### config.mk
export PLATFORM = ihp-sg13g2
export DESIGN_NAME = alu_muldiv
export DESIGN_NICKNAME = d
export VERILOG_FILES = /design/src/rtl/alu_muldiv_pkg.sv /design/src/rtl/alu_muldiv_div.sv /design/src/rtl/alu_muldiv.sv
export SDC_FILE = /design/constraint.sdc
export NUM_CORES = 2
export LEC_CHECK = 0
export BUFFER_PORTS_ARGS = -buffer_cell sg13g2_buf_2
export CAP_MARGIN = 5
export CORE_ASPECT_RATIO = 1.4
export CORE_MARGIN = 35
export CORE_UTILIZATION = 65
export CTS_CLUSTER_DIAMETER = 150
export DETAILED_ROUTE_END_ITERATION = 6
export GPL_TIMING_DRIVEN = 0
export MAX_ROUTING_LAYER = Metal4
export PLACE_DENSITY = 0.88
export SYNTH_ARGS = -nofsm -noshare
export SYNTH_HDL_FRONTEND = slang
export SYNTH_SLANG_ARGS = --single-unit
### constraint.sdc
create_clock -name ctrl -period 19.5 [get_ports ctrl]
set_clock_uncertainty 0.05 [all_clocks]
set_input_delay 1.95 -clock ctrl [delete_from_list [all_inputs] [get_ports ctrl]]
set_output_delay 1.95 -clock ctrl [all_outputs]
set_load 0.02 [all_outputs]
### src/rtl/alu_muldiv_pkg.sv
// Shared types for the multiply/divide unit.
// util_control_t : clock/reset bundle handed to every block.
// alu_func_t     : operation codes, including the multiply/divide, HI/LO move and
//                  accumulate codes. Accumulate codes decode to no-op unless
//                  ALU_MULDIV_MADD_EN is defined.
package alu_muldiv_pkg;

   typedef struct packed {
      logic clock;
      logic reset;
   } util_control_t;

   typedef enum logic [3:0] {
      FUNC_NONE  = 4'd0,
      FUNC_MULT  = 4'd1,
      FUNC_MULTU = 4'd2,
      FUNC_DIV   = 4'd3,
      FUNC_DIVU  = 4'd4,
      FUNC_MFHI  = 4'd5,
      FUNC_MFLO  = 4'd6,
      FUNC_MTHI  = 4'd7,
      FUNC_MTLO  = 4'd8,
      FUNC_MADD  = 4'd9,
      FUNC_MADDU = 4'd10,
      FUNC_MSUB  = 4'd11,
      FUNC_MSUBU = 4'd12
   } alu_func_t;

endpackage

### src/rtl/alu_muldiv_div.sv
// Restoring radix-2 divider, one quotient bit per cycle.
// Ports: clk, reset (sync, active-high), start (one-cycle launch, captures
// operands), is_signed, dividend, divisor; done pulses in the cycle quotient and
// remainder hold the final (sign-corrected) result, DATA_W cycles after start.
module alu_muldiv_div
   import alu_muldiv_pkg::*;
#(
   parameter int unsigned DATA_W = 32
)(
   input  logic              clk,
   input  logic              reset,
   input  logic              start,
   input  logic              is_signed,
   input  logic [DATA_W-1:0] dividend,
   input  logic [DATA_W-1:0] divisor,
   output logic              done,
   output logic [DATA_W-1:0] quotient,
   output logic [DATA_W-1:0] remainder
);

   localparam int unsigned CNT_W = $clog2(DATA_W);

   logic              active;
   logic [CNT_W-1:0]  cnt;
   logic [DATA_W-1:0] rem, dq, dvs, dvd_raw;
   logic              neg_q, neg_r, div_zero;
   logic              dvd_neg, dvs_neg;
   logic [DATA_W-1:0] dvd_abs, dvs_abs;
   logic [DATA_W:0]   shifted, diff;
   logic              q_bit;
   logic [DATA_W-1:0] rem_next, dq_next;

   // Operand magnitudes for the unsigned core
   always_comb begin
      dvd_neg = is_signed & dividend[DATA_W-1];
      dvs_neg = is_signed & divisor[DATA_W-1];
      dvd_abs = dvd_neg ? -dividend : dividend;
      dvs_abs = dvs_neg ? -divisor : divisor;
   end

   // One restoring step; dq shifts dividend bits out the top and quotient bits in
   always_comb begin
      shifted  = {rem, dq[DATA_W-1]};
      diff     = shifted - {1'b0, dvs};
      q_bit    = ~diff[DATA_W];
      rem_next = q_bit ? diff[DATA_W-1:0] : shifted[DATA_W-1:0];
      dq_next  = {dq[DATA_W-2:0], q_bit};
   end

   // Control: iteration counter and completion pulse
   always_ff @(posedge clk) begin
      if (reset) begin
         active <= 1'b0;
         done   <= 1'b0;
         cnt    <= '0;
      end else begin
         done <= 1'b0;
         if (start) begin
            active <= 1'b1;
            cnt    <= '0;
         end else if (active) begin
            cnt <= cnt + CNT_W'(1);
            if (cnt == CNT_W'(DATA_W - 1)) begin
               active <= 1'b0;
               done   <= 1'b1;
            end
         end
      end
   end

   // Datapath; the last step folds in sign fixup and the divide-by-zero result
   always_ff @(posedge clk) begin
      if (start) begin
         rem      <= '0;
         dq       <= dvd_abs;
         dvs      <= dvs_abs;
         dvd_raw  <= dividend;
         neg_q    <= dvd_neg ^ dvs_neg;
         neg_r    <= dvd_neg;
         div_zero <= (divisor == '0);
      end else if (active) begin
         rem <= rem_next;
         dq  <= dq_next;
         if (cnt == CNT_W'(DATA_W - 1)) begin
            if (div_zero) begin
               quotient  <= '1;
               remainder <= dvd_raw;
            end else begin
               quotient  <= neg_q ? -dq_next : dq_next;
               remainder <= neg_r ? -rem_next : rem_next;
            end
         end
      end
   end

endmodule

### src/rtl/alu_muldiv.sv
// Multiply/divide unit with HI/LO result registers.
// Ports: ctrl (clock, sync active-high reset), valid/func/data1/data2 request,
// result (Mfhi/Mflo read data, combinational on acceptance), busy, done.
// Optional feature: ALU_MULDIV_MADD_EN enables Madd/Maddu/Msub/Msubu.
module alu_muldiv
   import alu_muldiv_pkg::*;
#(
   parameter int unsigned DATA_W    = 32,
   parameter int unsigned MUL_DELAY = 2
)(
   input  util_control_t     ctrl,
   input  logic              valid,
   input  alu_func_t         func,
   input  logic [DATA_W-1:0] data1,
   input  logic [DATA_W-1:0] data2,
   output logic [DATA_W-1:0] result,
   output logic              busy,
   output logic              done
);

   localparam int unsigned PROD_W = 2 * DATA_W;
   localparam int unsigned CNT_W  = (MUL_DELAY > 1) ? $clog2(MUL_DELAY) : 1;

   typedef enum logic [1:0] {ST_IDLE, ST_MUL, ST_DIV} state_t;

   state_t            state;
   logic [DATA_W-1:0] hi, lo;
   logic [CNT_W-1:0]  cnt;
   logic [PROD_W-1:0] pipe [MUL_DELAY];
   logic [PROD_W-1:0] mul_a, mul_b, product, mul_final;
   logic              accept, mul_start, mul_signed, div_start;
   logic              div_done;
   logic [DATA_W-1:0] div_q, div_r;
`ifdef ALU_MULDIV_MADD_EN
   logic              acc_en, acc_sub;
   logic              acc_en_d, acc_sub_d;
`endif

   // Request decode; busy is low only in IDLE, so acceptance implies IDLE
   always_comb begin
      accept     = valid & ~busy & ~ctrl.reset;
      mul_start  = 1'b0;
      mul_signed = 1'b0;
      div_start  = 1'b0;
`ifdef ALU_MULDIV_MADD_EN
      acc_en_d   = 1'b0;
      acc_sub_d  = 1'b0;
`endif
      case (func)
         FUNC_MULT: begin
            mul_start  = accept;
            mul_signed = 1'b1;
         end
         FUNC_MULTU: mul_start = accept;
`ifdef ALU_MULDIV_MADD_EN
         FUNC_MADD, FUNC_MSUB: begin
            mul_start  = accept;
            mul_signed = 1'b1;
            acc_en_d   = 1'b1;
            acc_sub_d  = (func == FUNC_MSUB);
         end
         FUNC_MADDU, FUNC_MSUBU: begin
            mul_start  = accept;
            acc_en_d   = 1'b1;
            acc_sub_d  = (func == FUNC_MSUBU);
         end
`endif
         FUNC_DIV, FUNC_DIVU: div_start = accept;
         default: ;
      endcase
   end

   // HI/LO read port
   always_comb begin
      result = '0;
      if (accept && func == FUNC_MFHI) result = hi;
      else if (accept && func == FUNC_MFLO) result = lo;
   end

   // Full-width product; sign/zero extension makes the 2W-bit truncation exact
   always_comb begin
      mul_a   = mul_signed ? {{DATA_W{data1[DATA_W-1]}}, data1} : {{DATA_W{1'b0}}, data1};
      mul_b   = mul_signed ? {{DATA_W{data2[DATA_W-1]}}, data2} : {{DATA_W{1'b0}}, data2};
      product = mul_a * mul_b;
   end

   // Product pipeline; only the entry launched at acceptance reaches the tail in time
   always_ff @(posedge ctrl.clock) begin
      if (mul_start) pipe[0] <= product;
      for (int unsigned i = 1; i < MUL_DELAY; i++) pipe[i] <= pipe[i-1];
   end

   // Value written to {HI,LO} at the end of a multiply
   always_comb begin
      mul_final = pipe[MUL_DELAY-1];
`ifdef ALU_MULDIV_MADD_EN
      if (acc_en) begin
         if (acc_sub) mul_final = {hi, lo} - pipe[MUL_DELAY-1];
         else         mul_final = {hi, lo} + pipe[MUL_DELAY-1];
      end
`endif
   end

   alu_muldiv_div #(.DATA_W(DATA_W)) u_div (
      .clk       (ctrl.clock),
      .reset     (ctrl.reset),
      .start     (div_start),
      .is_signed (func == FUNC_DIV),
      .dividend  (data1),
      .divisor   (data2),
      .done      (div_done),
      .quotient  (div_q),
      .remainder (div_r)
   );

   // Control FSM and HI/LO registers
   always_ff @(posedge ctrl.clock) begin
      if (ctrl.reset) begin
         state   <= ST_IDLE;
         hi      <= '0;
         lo      <= '0;
         cnt     <= '0;
         busy    <= 1'b0;
         done    <= 1'b0;
`ifdef ALU_MULDIV_MADD_EN
         acc_en  <= 1'b0;
         acc_sub <= 1'b0;
`endif
      end else begin
         done <= 1'b0;
         case (state)
            ST_IDLE: begin
               cnt <= '0;
               if (mul_start) begin
                  state   <= ST_MUL;
                  busy    <= 1'b1;
`ifdef ALU_MULDIV_MADD_EN
                  acc_en  <= acc_en_d;
                  acc_sub <= acc_sub_d;
`endif
               end else if (div_start) begin
                  state <= ST_DIV;
                  busy  <= 1'b1;
               end else if (accept && func == FUNC_MTHI) begin
                  hi <= data1;
               end else if (accept && func == FUNC_MTLO) begin
                  lo <= data1;
               end
            end
            ST_MUL: begin
               if (cnt == CNT_W'(MUL_DELAY - 1)) begin
                  {hi, lo} <= mul_final;
                  done     <= 1'b1;
                  busy     <= 1'b0;
                  state    <= ST_IDLE;
               end else begin
                  cnt <= cnt + CNT_W'(1);
               end
            end
            ST_DIV: begin
               if (div_done) begin
                  hi    <= div_r;
                  lo    <= div_q;
                  done  <= 1'b1;
                  busy  <= 1'b0;
                  state <= ST_IDLE;
               end
            end
            default: begin
               state <= ST_IDLE;
               busy  <= 1'b0;
            end
         endcase
      end
   end

endmodule

==> flow_summary.yaml <==
setup_path:
  crit_type: "clk -> out"
  worstPathArrival_ns: 12.61
  cpMostUsedCell: "buf_16"
  worstPathRequired_ns: 17.50
  cp_max_fo: 5
  cpPeakStageDelay_ns: 0.21
  end_kind: "primary output"
  crit_slowest_cell: "buf_1"
  startpoint_type: "clock port"
global_route:
  grt_max_degree: 9
  antenna_found_initial: 3
  grt_pass1_wl_um: 926000
  overflow: 0
  first_global_vias: 108000
  grt.total_usage_pct: 33.8
placed_design:
  io_buffers: 41
  dp.cells: 16300
  place_hpwl_um: 472000
  place_congestion: 0.829
routing:
  drtAntennaViolNets: 0
  wire_per_inst_um: 40.3
  drc: 1924
  viasPerCell: 7.59
  routed_wl_um: 673000
  drt_iter0_markers: 22700
  vias: 127000
  first_pass_iters: 7
floorplanning:
  die-area_sq_um: 342000
  die_y_um: 678
  pin_count: 105
  rows: 160
  start_util_pct: 65.4
  tapCellCount: 0
  core_sq_um: 262000
  die_x_um: 504
yosys:
  syn_area_sq_um: 172000
  seq_area_frac_synth_pct: 11.4
  yosys.cell_types.count: 41
  avgSynthCellArea_sq_um: 11.3
  synth_cells: 15200
  synth-seq-cells: 399
  synthFlopType: "dfrbpq_1"
  yosys_warnings: 1
sta:
  tightest_slew_ns: 0.933
  maxSlewHeadroom_pct: 62.8
  setup_viol: 0
  final_max_slew_viol_count: 0
  fin_tns_setup_ns: 0
  rsz0062_at_grt: "no"
  finalHoldViolCount: 0
  drv_fanout: 1
flow_run:
  drv_cap: 0
cts:
  clk_latency_ns: 0.41
  holdBufCountCts: 0
  cts_setup_buffers: 0
  clk_pin_slew_worst_paths_ns: 0.03
  ctsResizeCount: 0
  cts_tree: "built"
run_status:
  violations: "DRC, fanout limit"
  status: "finished, violations left"
layout:
  area_delta_synth_final_pct: 14.4
  final_nets: 16700
  final_util_pct: 74.8
  drive_above_1_share_pct: 7.54
  fin_cells: 16700
min_path:
  hold_class: "reg -> reg"
==> stage by stage <==
stage	setup WS (ns)	cell area (sq um)	hold WS (ns)
5_1_grt	4.84	196000	0.140
2_1_floorplan	6.82	175000	0.141
4_1_cts	5.02	196000	0.139
3_3_place_gp	6.76	175000	0.145
3_5_place_dp	6.76	180000	0.147
6_report	4.89	196000	0.135
==> cell usage after synthesis (13+ instances only) <==
cell      count  area share (%)
a21o_1      356             2.6
a21oi_1    1014             5.4
a21oi_2      27            0.23
a221oi_1    148             1.3
a22oi_1     425             2.7
and2_1      315             1.7
and3_1      117            0.87
and4_1       54            0.46
buf_1      1205             5.1
buf_16       49             1.3
buf_2       326             1.7
buf_4       165             1.4
buf_8       214             2.9
dfrbpq_1    399              11
inv_1       412             1.3
mux2_1      135             1.4
nand2_1    2210             9.3
nand2_2      20            0.13
nand2b_1    287             1.5
nand3_1     287             1.5
nand3b_1     37            0.27
nand4_1     284             1.8
nor2_1     1160             4.9
nor2b_1     269             1.4
nor3_1      282             1.5
nor3_2       13            0.12
nor4_1       70            0.44
nor4_2       15            0.19
o21ai_1    1588             8.4
or2_1       277             1.5
or3_1        93            0.69
or4_1        20            0.17
xnor2_1    2232              19
xor2_1      641             5.4
==> cells by family (layout without fill, tap and decap cells) <==
group / Yosys count / count (layout) / share of synthesized area [%]
AO/OA/AOI/OAI: 3560 / 3560 / 20.6
XOR/XNOR: 2873 / 2873 / 24.3
buffers and inverters: 2378 / 3478 / 13.8
flip-flops: 399 / 399 / 11.4
multiplexers: 135 / 135 / 1.43
other: 1 / 403 / 0.00423
AND/OR/NAND/NOR: 5822 / 5822 / 28.5
==> path summary, 6_finish.rpt <==
check / from / endpoint / slack (ns) / cells after the start
setup reg to reg: u_div.dq[31]$_DFFE_PP_ / u_div.remainder[21]$_DFFE_PP_ / 10.75 / 47
hold reg to reg: pipe[0][0]$_DFFE_PP_ / pipe[0][64]$_DFF_P_ / 0.14 / 0
setup / recovery: ctrl[0] / result[8] / 4.89 / 25
hold / removal: pipe[0][0]$_DFFE_PP_ / pipe[0][64]$_DFF_P_ / 0.14 / 0
==> worst max-delay path: cells and delay by family <==
kind | cells | cell delay, ns
buffers and inverters | 19 | 1.96
AOI/OAI and AO/OA | 1 | 0.11
and+or+nand+nor | 5 | 0.72
==> layout by cell type (no fill, tap or decap), types with 135 or more instances in the layout <==
cell type / synthesis / layout
a21o_1: 356 / 356
a21oi_1: 1014 / 1014
a221oi_1: 148 / 148
a22oi_1: 425 / 425
and2_1: 315 / 315
buf_1: 1205 / 1894
buf_16: 49 / 408
buf_2: 326 / 369
buf_4: 165 / 168
buf_8: 214 / 214
dfrbpq_1: 399 / 399
inv_1: 412 / 416
mux2_1: 135 / 135
nand2_1: 2210 / 2210
nand2b_1: 287 / 287
nand3_1: 287 / 287
nand4_1: 284 / 284
nor2_1: 1160 / 1160
nor2b_1: 269 / 269
nor3_1: 282 / 282
o21ai_1: 1588 / 1588
or2_1: 277 / 277
tiehi: 1 / 399
xnor2_1: 2232 / 2232
xor2_1: 641 / 641
==> routing by layer <==
metal   wire length [um]  global-route usage (%)  vias to the layer above
Metal1                 -                       -                    52600
Metal2            240000                    54.5                    56300
Metal3            254000                    33.4                    17700
Metal4            178000                    13.6                        0
Metal5                 0                       -                        -
==> flip-flops by register name (all words and copies together), names as in the netlist <==
register,flops
pipe,128
u_div.neg_q,1
done,1
u_div.dvd_raw,32
u_div.quotient,32
u_div.active,1
u_div.neg_r,1
u_div.div_zero,1
cnt,1
hi,32
lo,32
state,2
u_div.dvs,32
u_div.rem,32
u_div.remainder,32
u_div.dq,32
u_div.done,1
u_div.cnt,5
busy,1
==> final cells by class <==
type	count	area, sq um
multi-input cells	12400	128000
fillers	11800	66100
plain buffers	1959	21400
flip-flops and latches	399	19500
clock buffers	427	16900
repair buffers	667	4860
tie cells	399	2900
inverters	387	2120
clock inverters	38	210
diodes	4	21.8
Power is left out: the tool's default activity adds up to more than one toggle a clock period on the data nets, which glitch-free logic cannot reach.
